This run uses the IHP SG13G2 PDK with a modified .lib file. The gates' delay, capacitance and power values were changed, so the results differ from those of the original IHP SG13G2. The other PDK files (.lef, .gds, wire RC) are unchanged.

--- src/rtl/counter_basic_pkg.sv ---
// Shared defaults and helpers for the free-running counter_basic block.
package counter_basic_pkg;

  localparam int unsigned     COUNTER_DEFAULT_WIDTH = 8;
  localparam longint unsigned COUNTER_DEFAULT_STEP  = 1;

  // Largest value representable in `width` bits; 64-bit math keeps width=32 exact.
  function automatic longint unsigned counter_max(input int unsigned width);
    return (64'd1 << width) - 64'd1;
  endfunction

endpackage

--- src/rtl/counter_basic_next.sv ---
// Combinational next-count and wrap detection for counter_basic.
module counter_basic_next
  import counter_basic_pkg::*;
#(
  parameter int unsigned     WIDTH     = COUNTER_DEFAULT_WIDTH,
  parameter longint unsigned STEP      = COUNTER_DEFAULT_STEP,
  parameter longint unsigned MAX_VALUE = counter_max(COUNTER_DEFAULT_WIDTH)
) (
  input  logic [WIDTH-1:0] cur,
  output logic [WIDTH-1:0] nxt,
  output logic             wrapped
);

  localparam logic [WIDTH:0] STEP_EXT = STEP[WIDTH:0];
  localparam logic [WIDTH:0] MAX_EXT  = MAX_VALUE[WIDTH:0];

  logic [WIDTH:0] sum;

  // The extra bit keeps cur+STEP from aliasing back below MAX_VALUE.
  always_comb begin
    sum     = {1'b0, cur} + STEP_EXT;
    wrapped = (sum > MAX_EXT);
    nxt     = wrapped ? '0 : sum[WIDTH-1:0];
  end

endmodule

--- src/rtl/counter_basic.sv ---
// Free-running up-counter with async reset; wraps to zero past MAX_VALUE.
// Define COUNTER_BASIC_WRAP_PULSE_EN to add a registered one-cycle wrap pulse output.
module counter_basic
  import counter_basic_pkg::*;
#(
  parameter int unsigned     WIDTH     = COUNTER_DEFAULT_WIDTH,
  parameter longint unsigned STEP      = COUNTER_DEFAULT_STEP,
  parameter longint unsigned MAX_VALUE = counter_max(WIDTH)
) (
  input  logic             clk,
  input  logic             rst,
  output logic [WIDTH-1:0] count
`ifdef COUNTER_BASIC_WRAP_PULSE_EN
  ,
  output logic             wrap
`endif
);

  if (WIDTH < 2 || WIDTH > 32) begin : g_bad_width
    $error("counter_basic: WIDTH=%0d outside 2..32", WIDTH);
  end
  if (MAX_VALUE > counter_max(WIDTH)) begin : g_bad_max
    $error("counter_basic: MAX_VALUE=%0d does not fit in WIDTH=%0d", MAX_VALUE, WIDTH);
  end
  if (STEP < 1 || STEP > MAX_VALUE) begin : g_bad_step
    $error("counter_basic: STEP=%0d outside 1..MAX_VALUE(%0d)", STEP, MAX_VALUE);
  end

  logic [WIDTH-1:0] count_q, count_d;
  logic [WIDTH-1:0] next_count;
  logic             next_wrapped;

  counter_basic_next #(
    .WIDTH     (WIDTH),
    .STEP      (STEP),
    .MAX_VALUE (MAX_VALUE)
  ) u_next (
    .cur     (count_q),
    .nxt     (next_count),
    .wrapped (next_wrapped)
  );

  always_comb begin
    count_d = next_count;
  end

  always_ff @(posedge clk or posedge rst) begin
    if (rst) begin
      count_q <= '0;
    end else begin
      count_q <= count_d;
    end
  end

  assign count = count_q;

`ifdef COUNTER_BASIC_WRAP_PULSE_EN
  logic wrap_q, wrap_d;

  // High only for the 0 produced by wrapping, never for the 0 produced by reset.
  always_comb begin
    wrap_d = next_wrapped;
  end

  always_ff @(posedge clk or posedge rst) begin
    if (rst) begin
      wrap_q <= 1'b0;
    end else begin
      wrap_q <= wrap_d;
    end
  end

  assign wrap = wrap_q;
`else
  logic unused_next_wrapped;
  assign unused_next_wrapped = next_wrapped;
`endif

endmodule

--- config.mk ---
export PLATFORM = ihp-sg13g2
export DESIGN_NAME = counter_basic
export DESIGN_NICKNAME = d
export VERILOG_FILES = /design/src/rtl/counter_basic_pkg.sv /design/src/rtl/counter_basic_next.sv /design/src/rtl/counter_basic.sv
export SDC_FILE = /design/constraint.sdc
export NUM_CORES = 1
export LEC_CHECK = 0
export BUFFER_PORTS_ARGS = -buffer_cell sg13g2_buf_4
export CAP_MARGIN = 25
export CORE_AREA = 18 18 81 84
export CTS_BUF_LIST = sg13g2_buf_16
export DETAILED_ROUTE_END_ITERATION = 8
export DIE_AREA = 0 0 99 102
export LIB_FILES = /design/modified/sg13g2_stdcell_typ_1p20V_25C.lib
export SLEW_MARGIN = 10
export SYNTH_ARGS = -nofsm -noshare
export SYNTH_HDL_FRONTEND = slang
export SYNTH_HIERARCHICAL = 1
export SYNTH_SLANG_ARGS = --single-unit
--- constraint.sdc ---
create_clock -name clk -period 1 [get_ports clk]
set_input_delay 0.25 -clock clk [delete_from_list [all_inputs] [get_ports clk]]
set_output_delay 0.25 -clock clk [all_outputs]
set_load 0.01 [all_outputs]
--- ihp-sg13g2_excerpts/config.mk ---
# Excerpt of ihp-sg13g2/config.mk
# A value set with ?= is a default, which the design's own settings replace.
export DONT_USE_CELLS += \
sg13g2_lgcp_1 \
sg13g2_sighold \
sg13g2_slgcp_1 \
sg13g2_dfrbp_2
export CORE_MARGIN ?= 17.5
export PLACE_DENSITY ?= 0.65
export MIN_ROUTING_LAYER    ?= Metal2
export MAX_ROUTING_LAYER    ?= Metal5
--- ihp-sg13g2_excerpts/tech.lef ---
# Excerpt of ihp-sg13g2/lef/sg13g2_tech.lef
LAYER Metal2
  TYPE ROUTING ;
  DIRECTION VERTICAL ;
  PITCH 0.48 ;
  WIDTH 0.20 ;
END Metal2
LAYER Metal3
  TYPE ROUTING ;
  DIRECTION HORIZONTAL ;
  PITCH 0.42 ;
  WIDTH 0.20 ;
END Metal3
LAYER Metal4
  TYPE ROUTING ;
  DIRECTION VERTICAL ;
  PITCH 0.48 ;
  WIDTH 0.20 ;
END Metal4
LAYER Metal5
  TYPE ROUTING ;
  DIRECTION HORIZONTAL ;
  PITCH 0.42 ;
  WIDTH 0.20 ;
END Metal5
# Excerpt of ihp-sg13g2/lef/sg13g2_stdcell.lef
SITE CoreSite
  CLASS CORE ;
  SIZE 0.48 BY 3.78 ;
END CoreSite
--- ihp-sg13g2_excerpts/setRC.tcl ---
# Excerpt of ihp-sg13g2/setRC.tcl
# Resistance in kohm and capacitance in pF, per um of wire. Final timing uses extracted values instead.
set_layer_rc -layer Metal2 -resistance 2.53519E-03 -capacitance 1.69121E-04
set_layer_rc -layer Metal3 -resistance 1.54329E-03 -capacitance 1.82832E-04
set_layer_rc -layer Metal4 -resistance 6.31424E-04 -capacitance 1.66454E-04
set_layer_rc -layer Metal5 -resistance 6.84051E-04 -capacitance 8.57431E-05
set_wire_rc -signal -resistance 2.07259E-03 -capacitance 1.73072E-04
set_wire_rc -clock -resistance 2.48603E-03 -capacitance 1.44812E-04
--- ihp-sg13g2_excerpts/modified/cells.lib ---
/* modified .lib (not the original values) */
/* An excerpt, not the whole library; the values are the modified ones that the flow read. Cells:
   for some kinds of gate, the type with the most total area after synthesis of run 1. It also
   covers part of the worst setup path after layout of run 1. Some of that path's arcs have their
   delay table, with only the index points near the path's slews and loads. Where several tables fit
   an arc's edges, the slowest sets its delay; tables that set no delay on this path are left out.
   Further tables are examples, with their first few index points only. Other cells, attributes and
   tables are omitted. */
/* /design/modified/sg13g2_stdcell_typ_1p20V_25C.lib (modified) */
library (sg13g2_stdcell_typ_1p20V_25C) {
  delay_model : table_lookup;
  capacitive_load_unit (1,pf);
  leakage_power_unit : "1pW";
  time_unit : "1ns";
  voltage_unit : "1V";
  nom_voltage : 1.2;
  power_lut_template (POWER_7x7ds1) {
    variable_1 : input_transition_time;
    variable_2 : total_output_net_capacitance;
  }
  lu_table_template (TIMING_DELAY_7x7ds1) {
    variable_1 : input_net_transition;
    variable_2 : total_output_net_capacitance;
  }
  power_lut_template (passive_POWER_7x1ds1) {
    variable_1 : input_transition_time;
  }
  cell (sg13g2_and2_1) {
    area : 9.072;
    cell_leakage_power : 60.5484;
    pin (X) {
      direction : "output";
      function : "(A*B)";
      timing () {
        related_pin : "A";
        timing_sense : positive_unate;
        timing_type : combinational;
        cell_rise (TIMING_DELAY_7x7ds1) {
          index_1 ("0.0186, 0.0966");
          index_2 ("0.001, 0.0234");
          values ( \
            "0.0391155, 0.0796984", \
            "0.0581074, 0.0992645" \
          );
        }
      }
    }
    pin (A) {
      direction : "input";
      capacitance : 0.00213575;
    }
    pin (B) {
      direction : "input";
      capacitance : 0.00213034;
    }
  }
  cell (sg13g2_dfrbpq_1) {
    area : 48.9888;
    cell_leakage_power : 250.153;
    pin (Q) {
      direction : "output";
      function : "IQ";
      timing () {
        related_pin : "CLK";
        timing_sense : non_unate;
        timing_type : rising_edge;
        cell_rise (TIMING_DELAY_7x7ds1) {
          index_1 ("0.0186, 0.0966");
          index_2 ("0.0234, 0.039");
          values ( \
            "0.217125, 0.259575", \
            "0.254508, 0.297071" \
          );
        }
      }
    }
    pin (CLK) {
      direction : "input";
      capacitance : 0.00216035;
      internal_power () {
        rise_power (passive_POWER_7x1ds1) {
          index_1 ("0.0186, 0.0966");
          values ( \
            "0.0110468, 0.0106605" \
          );
        }
      }
    }
    pin (D) {
      direction : "input";
      capacitance : 0.0011073;
    }
    pin (RESET_B) {
      direction : "input";
      capacitance : 0.00396759;
    }
    ff (IQ,IQN) {
      clear : "RESET_B'";
      clocked_on : "CLK";
      next_state : "D";
    }
  }
  cell (sg13g2_inv_1) {
    area : 5.4432;
    cell_leakage_power : 40.9521;
    pin (Y) {
      direction : "output";
      function : "!(A)";
      timing () {
        related_pin : "A";
        timing_sense : negative_unate;
        timing_type : combinational;
        cell_rise (TIMING_DELAY_7x7ds1) {
          index_1 ("0.0186, 0.0966, 0.174");
          index_2 ("0.001, 0.0234");
          values ( \
            "0.0106936, 0.0441464", \
            "0.0207134, 0.0662371", \
            "0.0257188, 0.0837356" \
          );
        }
      }
      internal_power () {
        related_pin : "A";
        rise_power (POWER_7x7ds1) {
          index_1 ("0.0186, 0.0966, 0.174");
          index_2 ("0.001, 0.0234, 0.039");
          values ( \
            "0.00177649, 0.00228446, 0.00227748", \
            "0.00177597, 0.00200169, 0.00209139", \
            "0.00199064, 0.00193653, 0.00199071" \
          );
        }
      }
    }
    pin (A) {
      direction : "input";
      capacitance : 0.00289612;
    }
  }
  cell (sg13g2_nand2_1) {
    area : 7.2576;
    cell_leakage_power : 37.373;
    pin (Y) {
      direction : "output";
      function : "!(A*B)";
    }
    pin (A) {
      direction : "input";
      capacitance : 0.00202015;
    }
    pin (B) {
      direction : "input";
      capacitance : 0.00208468;
    }
  }
  cell (sg13g2_nand4_1) {
    area : 10.8864;
    pin (Y) {
      direction : "output";
      function : "!(A*B*C*D)";
      timing () {
        related_pin : "A";
        timing_sense : negative_unate;
        timing_type : combinational;
        cell_fall (TIMING_DELAY_7x7ds1) {
          index_1 ("0.0186, 0.0966, 0.174, 0.3294");
          index_2 ("0.001, 0.0234");
          values ( \
            "0.0531422, 0.219675", \
            "0.0774539, 0.250636", \
            "0.0945838, 0.281553", \
            "0.1191, 0.337426" \
          );
        }
      }
    }
    pin (A) {
      direction : "input";
      capacitance : 0.00200972;
    }
    pin (B) {
      direction : "input";
      capacitance : 0.00210724;
    }
    pin (C) {
      direction : "input";
      capacitance : 0.00212035;
    }
    pin (D) {
      direction : "input";
      capacitance : 0.00209954;
    }
  }
  cell (sg13g2_nor3_2) {
    area : 16.3296;
    cell_leakage_power : 137.425;
    pin (Y) {
      direction : "output";
      function : "!(A+B+C)";
      timing () {
        related_pin : "B";
        timing_sense : negative_unate;
        timing_type : combinational;
        cell_rise (TIMING_DELAY_7x7ds1) {
          index_1 ("0.0966, 0.174, 0.3294");
          index_2 ("0.001, 0.0468");
          values ( \
            "0.0722873, 0.241775", \
            "0.0840821, 0.262987", \
            "0.0986718, 0.303488" \
          );
        }
      }
    }
    pin (A) {
      direction : "input";
      capacitance : 0.00478054;
    }
    pin (B) {
      direction : "input";
      capacitance : 0.00477399;
    }
    pin (C) {
      direction : "input";
      capacitance : 0.00462464;
    }
  }
  cell (sg13g2_xnor2_1) {
    area : 14.5152;
    cell_leakage_power : 112.965;
    pin (Y) {
      direction : "output";
      function : "!(A^B)";
      internal_power () {
        related_pin : "B";
        rise_power (POWER_7x7ds1) {
          index_1 ("0.0186, 0.0966, 0.174");
          index_2 ("0.001, 0.0234");
          values ( \
            "0.00859103, 0.00855533", \
            "0.00822687, 0.00839713", \
            "0.00823289, 0.00841218" \
          );
        }
      }
    }
    pin (A) {
      direction : "input";
      capacitance : 0.00477852;
    }
    pin (B) {
      direction : "input";
      capacitance : 0.00432506;
    }
  }
  cell (sg13g2_xor2_1) {
    area : 14.5152;
    pin (X) {
      direction : "output";
      function : "(A^B)";
      timing () {
        related_pin : "B";
        timing_sense : positive_unate;
        timing_type : combinational;
        when : "!A";
        cell_rise (TIMING_DELAY_7x7ds1) {
          index_1 ("0.0186, 0.0966, 0.174");
          index_2 ("0.001, 0.0234");
          values ( \
            "0.0733616, 0.19928", \
            "0.104052, 0.232099", \
            "0.124919, 0.25304" \
          );
        }
      }
    }
    pin (A) {
      direction : "input";
      capacitance : 0.00488348;
    }
    pin (B) {
      direction : "input";
      capacitance : 0.00436527;
    }
  }
}
Results with the modified .lib:
======== Word level (Yosys, flattened, before mapping) ========
Cells that the tools add are included.
word-level totals
  register bits after elaboration ......... 8
  bits of input ports ..................... 2
  output and inout port bits .............. 8
  logic and storage cells ................. 4
cells by class
  add/sub/neg operators ................... 1
  $lt $le $gt $ge ......................... 1
  multiplexer cells ....................... 1
operators with widths
  cell                   count
  $add A8 B1 Y9 const B  1
  $gt A9 B8 Y1 const B   1
  $mux W8                1

======== Longest topological paths before layout ========
Gate-level depths: netlist of run 1.
  depth in word-level cells ............... 3
  mapped depth ............................ 3
  depth with buffers taken out ............ 3

======== Hierarchy ========
The synthesis of run 1 kept the hierarchy.
by module, submodules not included
  module              times used  cells each  area an instance (µm²)  seq. area each (µm²)
  counter_basic       1           9           399.2                   391.9
  counter_basic_next  1           18          192.3                   0.0

======== Least setup slack after synthesis of run 1 ========
Ideal clock, no wire load.
  path type ............................... register -> register
  from .................................... reg count_q[1], in the netlist count[1]
  to ...................................... reg count_q[7], in the netlist count[7]
  library setup time ...................... 0.120 ns
  arrival ................................. 0.602 ns
  required time ........................... 0.880 ns
  setup slack ............................. 0.278 ns
  cell stages (with the launch flop) ...... 4
  buffers on the path ..................... 0
  clock period less this slack ............ 0.722 ns
  cell sequence ........................... dfrbpq_1 -> nand4_1 -> nor3_2 -> xor2_1
on the way
  word-level cells in the longest chain between the ends .. 3
ends and longest elaborated chain
  element                 line                      source
  start, declared         counter_basic.sv:29       logic [WIDTH-1:0] count_q, count_d;
  start signal, assigned  counter_basic.sv:51       count_q <= count_d;
  $add A8 B1 Y9 *         counter_basic_next.sv:21  sum = {1'b0, cur} + STEP_EXT;
  $gt A9 B8 Y1            counter_basic_next.sv:22  wrapped = (sum > MAX_EXT);
  $mux W8 *               counter_basic_next.sv:23  nxt = wrapped ? '0 : sum[WIDTH-1:0];
  via count_d[7]          counter_basic.sv:29
The timed path passes the listed nets; every way through them passes the cells marked *.

======== Final worst setup path of run 1 ========
  from .................................... reg count_q[0], in the netlist count[0]
  to ...................................... reg count_q[7], in the netlist count[7]
The elaborated chain is that of the path after synthesis.

======== Use of the excerpt's cells after synthesis of run 1 ========
cells by type
  cell type                     count  area (µm²)
  dfrbpq_1                      8      391.9
  xnor2_1                       4      58.1
  xor2_1                        3      43.5
  inv_1                         3      16.3
  nor3_2                        1      16.3
  nand2_1                       2      14.5
  nand4_1                       1      10.9
  and2_1                        1      9.1
  types not in the excerpt (3)  4      30.8
  all cells                     27     591.5

======== Worst setup path after layout of run 1, arc by arc ========
With extracted wires. A load is pins plus wire; the timer also models wire resistance, so a delay can differ from the table's value at that load.
launch
  path type ............................... register -> register
  launch clock arrival .................... 0.0957 ns
arc by arc
  cell type  pins      edges         input wire delay (ns)  slew at the input (ns)  fanout  output load (pF)  arc delay (ns)  output arrival (ns)
  dfrbpq_1   CLK to Q  rise to rise  0.0000                 0.0144                  6       0.0257            0.2211          0.3168
  nand4_1    A to Y    rise to fall  0.0002                 0.1079                  4       0.0203            0.2308          0.5478
  nor3_2     B to Y    fall to rise  0.0003                 0.2347                  1       0.0050            0.1063          0.6545
  xor2_1     B to X    rise to rise  0.0000                 0.0743                  1       0.0024            0.1030          0.7576
end of the path
  arrival ................................. 0.7576 ns
  required time ........................... 0.9760 ns
  setup slack ............................. 0.2184 ns

Results with the modified .lib:
==> results of run 1 <==
==> metal layers <==
metal / global-route usage [%] / part of all wire (%)
Metal3: 3.12 / 59
Metal4: 0 / 0
Metal2: 2.54 / 41
Metal5: 0 / 0
==> final timing paths <==
check	slack, ns	cells past startpoint	start	to
setup / recovery	0.22	3	count[0]$_DFF_PP0_	count[7]$_DFF_PP0_
hold / removal	0.27	1	count[7]$_DFF_PP0_	count[7]$_DFF_PP0_
setup reg to reg	0.22	3	count[0]$_DFF_PP0_	count[7]$_DFF_PP0_
hold reg to reg	0.27	1	count[7]$_DFF_PP0_	count[7]$_DFF_PP0_
max in group asynchronous	0.63	2	rst	count[2]$_DFF_PP0_
min in group asynchronous	0.35	2	rst	count[7]$_DFF_PP0_
==> layout make-up <==
class                           instances  share of cell area (%)
Sequential cell                         8                    46.2
Multi-Input combinational cell         14                    19.7
Clock buffer                            3                    16.0
Timing Repair Buffer                    9                    15.4
Inverter                                4                    2.78
==> layout by cell type, fill, tap and decap left out <==
| cell type | n |
|---|---|
| dfrbpq_1 | 8 |
| nor2_1 | 2 |
| inv_1 | 3 |
| inv_2 | 1 |
| buf_4 | 9 |
| xor2_1 | 3 |
| xnor2_1 | 4 |
| nand4_1 | 1 |
| nor3_2 | 1 |
| nand2_1 | 2 |
| nand3_1 | 1 |
| buf_16 | 3 |
==> report_power, final <==
part	switching (uW)	internal, uW	total [uW]
combinational	3.58	3.43	7.02
clock	95.6	727	822
sequential	0	419	419
total	99.2	1150	1250
==> through the flow <==
step | instance area (sq um) | hold WS [ns] | std cells | util, % | worst slack, ns
2_1_floorplan | 582 | 0.267 | 26 | - | 0.291
3_3_place_gp | 713 | 0.258 | 35 | 17.8 | 0.234
3_5_place_dp | 713 | 0.273 | 35 | 17.8 | 0.194
4_1_cts | 849 | 0.277 | 38 | 21.2 | 0.188
5_1_grt | 849 | 0.297 | 38 | 21.2 | 0.124
6_report | 849 | 0.270 | 38 | 21.2 | 0.218
==> results.sh, run 1 <==
export IMPL_dr_wl_metal3_um=508
export IMPL_postCtsSetupRepairBufs=0
export IMPL_drv_slew=0
export IMPL_cts_tree="built"
export IMPL_core_area_sq_um=4010
export IMPL_metal2_length_um=356
export IMPL_die_h_um=102
export IMPL_htreeDepth=1
export IMPL_cts_hold_buffers=0
export IMPL_path_max_fanout=6
export IMPL_portBuffers=9
export IMPL_wl_metal4_um=0
export IMPL_crit_type="flip-flop to flip-flop"
export IMPL_crit_chain="nand4_1, nor3_2, xor2_1"
export IMPL_endpoint_kind="flip-flop"
export IMPL_finalCritPeriodShare_pct=78.2
export IMPL_slowest_delay_ns=0.23
export IMPL_clockBufferDepth=2
export IMPL_required_ns=0.98
export IMPL_overflow=0
export IMPL_largest_reg_flops=8
export IMPL_n_antenna_cell=0
export IMPL_gp_congestion=0.488
export IMPL_clock_latency_ns=0.10
export IMPL_rsz0062_at_grt="false"
export IMPL_start_util_pct=14.5
export IMPL_drv_cap=0
export IMPL_leakagePower_uw=0.122
export IMPL_layout_min_cycle_time_ns=0.782
export IMPL_clkTransAtPathRegs_ns=0.01
export IMPL_drtIter0Drc=19
export IMPL_detail_route_antenna_nets=0
export IMPL_crit_slowest_cell="nand4_1"
export IMPL_syn_avg_cell_area_sq_um=22.4
export IMPL_worst_pin_slew_ns=0.235
export IMPL_drive_gt1_share_pct=36.8
export IMPL_vias=195
export IMPL_hold_violations=0
export IMPL_power_density_nw_per_um2=1470
export IMPL_clock_sinks=8
export IMPL_hold_path_class="flip-flop to flip-flop"
export IMPL_grt_max_degree=9
export IMPL_area_delta_synth_final_pct=45.8
export IMPL_routed_via_density=5.13
export IMPL_fill_cells=276
export IMPL_cp_arrival_ns=0.76
export IMPL_ff_latch_area_sq_um=392
export IMPL_status="finished, final reports clean"
export IMPL_post_drt_wl_per_cell_um=22.8
export IMPL_drtPass1Iterations=2
export IMPL_drv_fanout=0
export IMPL_multi_input_area_sq_um=167
export IMPL_synthCells=26
export IMPL_synth_fp_nets=28
export IMPL_tns_ns=0
export IMPL_antenna_found_initial=0
export IMPL_ir_drop_uv=3310
export IMPL_std_cell_rows=17
export IMPL_power_uw=1250
export IMPL_fmax_ghz=1.28
export IMPL_cts_resized=0
export IMPL_grt_pass1_vias=223
export IMPL_crit_family="simple AND/OR/NAND/NOR gates"
export IMPL_setup_viol_count_final=0
export IMPL_synth_area_sq_um=582
export IMPL_cts_buffers=3
export IMPL_critPathLaunchType="flip-flop"
export IMPL_cts_root_buf="buf_16"
export IMPL_wirelength_um=865
export IMPL_ios=10
export IMPL_path_buf_inv=0
export IMPL_drc=0
export IMPL_dieArea_sq_um=10100
export IMPL_grt_pass1_wl_um=1400
export IMPL_grt_total_usage_pct=1.44
export IMPL_die_w_um=99
export IMPL_nets=42
export IMPL_max_slew_margin_rel_pct=90.6
export IMPL_skew_ns=0.000736
export IMPL_taps=0
export IMPL_yosysWarnings=4
Power figures use the tool's default switching activity.
==> run 2: changes to the inputs <==
==> constraint.sdc (replaced) <==
create_clock -name clk -period 0.8 [get_ports clk]
set_input_delay 0.2 -clock clk [delete_from_list [all_inputs] [get_ports clk]]
set_output_delay 0.2 -clock clk [all_outputs]
set_load 0.01 [all_outputs]
Results with the modified .lib:
==> run 2 against run 1 <==
  * Register-to-register slack got worse by 0.10 ns
  * Non-clock buffer count grew 4
  * Count of clock-buffer cells in the layout is the same
  * Largest cell class unchanged
  * Critical path type unchanged
  * Sequential share of layout area down 1.6 points
  * Clock skew barely moved
  * Die area stayed put
  * Core utilization increased by 0.77 points
  * Total power rose by 25%
  * First-iteration DRC count fell by 42%
==> results.sh, run 2 (synthesis gave the netlist of run 1 again) <==
export IMPL_worst_path_stages=4
export IMPL_slowest_delay_ns=0.19
export IMPL_clkTransAtPathRegs_ns=0.02
export IMPL_overflow=0
export IMPL_drive_gt1_share_pct=35.7
export IMPL_status="finished, final reports clean"
export IMPL_ir_drop_uv=10600
export IMPL_holdWs_ns=0.271
export IMPL_cp_startpoint="count[3]$_DFF_PP0_"
export IMPL_grt_pass1_wl_um=1460
export IMPL_dr_wl_metal3_um=515
export IMPL_critPathLaunchType="flip-flop"
export IMPL_std_cell_rows=17
export IMPL_worst_pin_slew_ns=0.0819
export IMPL_post_drt_wl_per_cell_um=21.0
export IMPL_hold_violations=0
export IMPL_start_util_pct=14.5
export IMPL_power_density_nw_per_um2=1780
export IMPL_setup_viol_count_final=0
export IMPL_power_frac_seq_pct=33.5
export IMPL_crit_family="flip-flops"
export IMPL_cts_resized=0
export IMPL_die_w_um=99
export IMPL_reg2reg_to="count[7]$_DFF_PP0_"
export IMPL_rr_startpoint="count[3]$_DFF_PP0_"
export IMPL_layout_min_cycle_time_ns=0.684
export IMPL_largest_reg_flops=8
export IMPL_drc=0
export IMPL_grt_pass1_vias=231
export IMPL_taps=0
export IMPL_clockPowerShare_pct=65.9
export IMPL_clockBufferDepth=2
export IMPL_grt_max_degree=9
export IMPL_ios=10
export IMPL_drtPass1Iterations=4
export IMPL_clock_sinks=8
export IMPL_wl_metal4_um=0
export IMPL_drtIter0Drc=11
export IMPL_reg2reg_depth=4
export IMPL_reg2reg_slack_ns=0.12
export IMPL_mostFrequentLayoutCells="buf_4, dfrbpq_1, xnor2_1"
export IMPL_dieArea_sq_um=10100
export IMPL_gp_congestion=0.483
export IMPL_crit_slowest_cell="dfrbpq_1"
export IMPL_grt_total_usage_pct=1.50
export IMPL_n_antenna_cell=0
export IMPL_crit_type="flip-flop to flip-flop"
export IMPL_portBuffers=9
export IMPL_rsz0062_at_grt="false"
export IMPL_area_delta_synth_final_pct=51.1
export IMPL_endpoint_kind="flip-flop"
export IMPL_endpoint="count[7]$_DFF_PP0_"
export IMPL_core_area_sq_um=4010
export IMPL_metal2_length_um=365
export IMPL_p_int_uw=1440
export IMPL_skew_ns=0.000628
export IMPL_final_common_cell="buf_4"
export IMPL_combPwrFrac_pct=0.6
export IMPL_cts_tree="built"
export IMPL_routed_via_density=4.81
export IMPL_drv_fanout=0
export IMPL_detail_route_antenna_nets=0
export IMPL_leakagePower_uw=0.120
export IMPL_path_buf_inv=1
export IMPL_p_sw_uw=126
export IMPL_cts_hold_buffers=0
export IMPL_crit_chain="nand4_1, buf_2, nor3_2, xor2_1"
export IMPL_fmax_ghz=1.46
export IMPL_antenna_found_initial=0
export IMPL_cts_buffers=3
export IMPL_cts_root_buf="buf_16"
export IMPL_nets=46
export IMPL_max_slew_margin_rel_pct=96.7
export IMPL_hold_path_class="flip-flop to flip-flop"
export IMPL_p_sw_share_pct=8.07
export IMPL_required_ns=0.78
export IMPL_cp_arrival_ns=0.66
export IMPL_drv_slew=0
export IMPL_htreeDepth=1
export IMPL_die_h_um=102
export IMPL_path_max_fanout=4
export IMPL_vias=202
export IMPL_clock_latency_ns=0.10
export IMPL_drv_cap=0
export IMPL_fill_cells=282
export IMPL_finalCritPeriodShare_pct=85.5
export IMPL_wirelength_um=881
export IMPL_tns_ns=0
==> run 2: changes by cell type in the layout (fill, tap and decap cells not counted) <==
cell and delta:
buf_1 +3, buf_2 +1
==> run 2: layout make-up <==
type	count	area, sq um	area share [%]
flip-flops and latches	8	392	44.5
multi-input cells	14	167	19.0
repair buffers	13	161	18.4
clock buffers	3	136	15.5
inverters	4	23.6	2.68
==> run 2: repair_timing <==
item	4_1_cts	5_1_grt
setup endpoints to repair	0	3
setup buffers	0	1
hold endpoints to repair	0	0
==> run 2: layer usage <==
| metal | vias up | track usage [%] | part of all wire, % |
|---|---|---|---|
| Metal1 | 118 | - | - |
| Metal5 | - | 0 | 0 |
| Metal4 | 0 | 0 | 0 |
| Metal2 | 84 | 2.77 | 41 |
| Metal3 | 0 | 3.16 | 58 |
==> run 2: stage by stage <==
step | instance area [sq um] | total power (uW) | worst slack [ns] | utilization (%) | cells
floorplan | 582 | 530 | 0.0907 | - | 26
global placement | 735 | 535 | 0.0778 | 18.3 | 38
detailed placement | 735 | 536 | 0.0407 | 18.3 | 38
CTS | 871 | 1570 | 0.0369 | 21.7 | 41
global route | 880 | 1590 | 0.0397 | 21.9 | 42
finish | 880 | 1560 | 0.116 | 21.9 | 42
==> run 2: how the worst min path moves through the flow <==
stage | from | end | slack, ns | cells after the start
after floorplan | count[0]$_DFF_PP0_ | count[0]$_DFF_PP0_ | 0.27 | 1
after global placement | count[7]$_DFF_PP0_ | count[7]$_DFF_PP0_ | 0.26 | 1
after detailed placement | count[7]$_DFF_PP0_ | count[7]$_DFF_PP0_ | 0.27 | 1
after CTS | count[5]$_DFF_PP0_ | count[5]$_DFF_PP0_ | 0.28 | 1
after global routing | rst | count[1]$_DFF_PP0_ | 0.30 | 2
final | count[7]$_DFF_PP0_ | count[7]$_DFF_PP0_ | 0.27 | 1
==> run 2: power groups by stage <==
| stage | clock network, uW | logic (uW) | registers, uW |
|---|---|---|---|
| final | 1030 | 8.80 | 524 |
| after CTS | 1040 | 9.22 | 524 |
| after detailed placement | 0 | 9.08 | 527 |
| after global placement | 0 | 8.91 | 527 |
| after global routing | 1060 | 9.57 | 524 |
| after floorplan | 0 | 3.34 | 527 |
==> run 2: worst register-to-register path: stages (launching register included) <==
cell and delay, ns:
dfrbpq_1 0.19, nand4_1 0.11, buf_2 0.09, nor3_2 0.07, xor2_1 0.10
==> run 3: changes to the inputs <==
--- a/config.mk
+++ b/config.mk
@@ -12,8 +12,8 @@
 export DETAILED_ROUTE_END_ITERATION = 8
 export DIE_AREA = 0 0 99 102
 export LIB_FILES = /design/modified/sg13g2_stdcell_typ_1p20V_25C.lib
+export PLACE_DENSITY = 0.38
 export SLEW_MARGIN = 10
 export SYNTH_ARGS = -nofsm -noshare
 export SYNTH_HDL_FRONTEND = slang
-export SYNTH_HIERARCHICAL = 1
 export SYNTH_SLANG_ARGS = --single-unit
==> constraint.sdc (replaced) <==
create_clock -name clk -period 0.8 [get_ports clk]
set_input_delay 0.16 -clock clk [delete_from_list [all_inputs] [get_ports clk]]
set_output_delay 0.16 -clock clk [all_outputs]
set_load 0.01 [all_outputs]
Results with the modified .lib:
==> run 3 against run 2 <==
  * Routed wire length increased by 4.9%
  * Sequential share of layout area increased by 1.9 points
  * Register-to-register slack improved by 0.02 ns
  * Critical path depth decreased by 1
  * Die area unchanged
  * Core utilization decreased by 0.91 points
  * Global-route usage about the same
  * Sequential power about the same
  * Critical path type unchanged
  * Largest power group unchanged
==> results.sh, run 3 <==
export IMPL_cp_arrival_ns=0.64
export IMPL_clkTransAtPathRegs_ns=0.02
export IMPL_synth_common_cells="dfrbpq_1, xnor2_1"
export IMPL_cts_tree="built"
export IMPL_finalCritPeriodShare_pct=82.6
export IMPL_gp_congestion=0.495
export IMPL_drtIter0Drc=23
export IMPL_dieArea_sq_um=10100
export IMPL_fmax_ghz=1.51
export IMPL_ys_seq_area_share_pct=69.7
export IMPL_status="finished, final reports clean"
export IMPL_core_area_sq_um=4010
export IMPL_synth_most_common_cell="dfrbpq_1"
export IMPL_n_antenna_cell=0
export IMPL_drive_gt1_share_pct=32.4
export IMPL_cts_resized=0
export IMPL_tns_ns=0
export IMPL_postCtsSetupRepairBufs=0
export IMPL_max_slew_margin_rel_pct=96.0
export IMPL_std_cell_rows=17
export IMPL_clock_latency_ns=0.10
export IMPL_die_h_um=102
export IMPL_layout_min_cycle_time_ns=0.661
export IMPL_overflow=0
export IMPL_drc=0
export IMPL_synthTopCellsByArea="dfrbpq_1, xnor2_1, xor2_1"
export IMPL_nets=41
export IMPL_yosysTopAreaCell="dfrbpq_1"
export IMPL_cp_startpoint="count[2]$_DFF_PP0_"
export IMPL_yosysWarnings=1
export IMPL_antenna_found_initial=0
export IMPL_grt_pass1_wl_um=1530
export IMPL_syn_avg_cell_area_sq_um=24.5
export IMPL_start_util_pct=14.0
export IMPL_grt_max_degree=9
export IMPL_portBuffers=9
export IMPL_rr_startpoint="count[2]$_DFF_PP0_"
export IMPL_power_density_nw_per_um2=1860
export IMPL_skew_ns=0.000359
export IMPL_synth_fp_nets=25
export IMPL_detail_route_antenna_nets=0
export IMPL_drv_fanout=0
export IMPL_worst_pin_slew_ns=0.101
export IMPL_crit_type="flip-flop to flip-flop"
export IMPL_worstHoldStart="count[7]$_DFF_PP0_"
export IMPL_required_ns=0.78
export IMPL_synthCells=23
export IMPL_setup_viol_count_final=0
export IMPL_clockBufferDepth=2
export IMPL_critPathLaunchType="flip-flop"
export IMPL_synth_top_area_share_pct=69.7
export IMPL_ios=10
export IMPL_routed_via_density=5.49
export IMPL_taps=0
export IMPL_largest_reg_flops=8
export IMPL_grt_total_usage_pct=1.53
export IMPL_synth_seq_cells=8
export IMPL_wirelength_um=924
export IMPL_drtPass1Iterations=2
export IMPL_cts_root_buf="buf_16"
export IMPL_leakagePower_uw=0.121
export IMPL_area_delta_synth_final_pct=50.0
export IMPL_clock_sinks=8
export IMPL_ir_drop_uv=21600
export IMPL_postLayoutCoreUtil_pct=21.0
export IMPL_drv_cap=0
export IMPL_synth_area_sq_um=562
export IMPL_mostFrequentLayoutCells="buf_4, dfrbpq_1, xnor2_1"
export IMPL_cts_hold_buffers=0
export IMPL_htreeDepth=1
export IMPL_drv_slew=0
export IMPL_cts_buffers=3
export IMPL_vias=203
export IMPL_endpoint_kind="flip-flop"
export IMPL_rsz0062_at_grt="false"
export IMPL_final_common_cell="buf_4"
export IMPL_hold_violations=0
export IMPL_ys_types=8
export IMPL_path_max_fanout=4
export IMPL_post_drt_wl_per_cell_um=25.0
export IMPL_grt_pass1_vias=222
export IMPL_synth_ff_type="dfrbpq_1"
export IMPL_die_w_um=99
export IMPL_fill_cells=282
export IMPL_hold_path_class="flip-flop to flip-flop"
-- run 3: logic make-up (layout without fill, tap and decap cells) --
kind of cell,after synthesis,in the layout,synth area share [%]
DFF,8,8,69.7
xor gates and xnor gates,7,7,18.1
and+or+nand+nor,6,6,10.3
buffers and inverters,2,16,1.94
-- run 3: worst paths after layout --
check                                     end  slack, ns  cells after the start
min                        count[7]$_DFF_PP0_       0.27                      1
min reg2reg                count[7]$_DFF_PP0_       0.27                      1
max in group asynchronous  count[6]$_DFF_PP0_       0.47                      2
min in group asynchronous  count[2]$_DFF_PP0_       0.31                      2
max                        count[7]$_DFF_PP0_       0.14                      3
max reg2reg                count[7]$_DFF_PP0_       0.14                      3
-- run 3: stage by stage --
stage / setup WS [ns] / cell area, sq um / power, uW / instances / hold WS, ns
2_1_floorplan: 0.142 / 562 / 530 / 23 / 0.268
3_3_place_gp: 0.136 / 708 / 535 / 34 / 0.264
3_5_place_dp: 0.140 / 708 / 535 / 34 / 0.266
4_1_cts: 0.137 / 844 / 1570 / 37 / 0.270
5_1_grt: 0.0805 / 844 / 1600 / 37 / 0.287
6_report: 0.139 / 844 / 1570 / 37 / 0.265
-- run 3: layout make-up --
class	instances	area (sq um)	area share, %
inverter	2	10.9	1.29
clock buffer	3	136	16.1
multi-input combinational	13	160	18.9
sequential	8	392	46.5
timing repair buffer	11	145	17.2
-- run 3: critical path: stages, from the launching register on --
cell,delay [ns]
dfrbpq_1,0.20
and4_1,0.12
nand4_1,0.12
xnor2_1,0.10
-- run 3: layer usage --
| layer | vias up | global-route usage (%) | wire (um) |
|---|---|---|---|
| Metal1 | 110 | - | - |
| Metal2 | 93 | 2.77 | 367 |
| Metal3 | 0 | 3.27 | 556 |
| Metal4 | 0 | 0 | 0 |
| Metal5 | - | 0 | 0 |
-- run 3: power by group --
part	internal (uW)	total, uW	switching (uW)
Combinational	4.05	8.62	4.56
Clock	909	1040	127
Sequential	524	524	0
Total	1440	1570	132
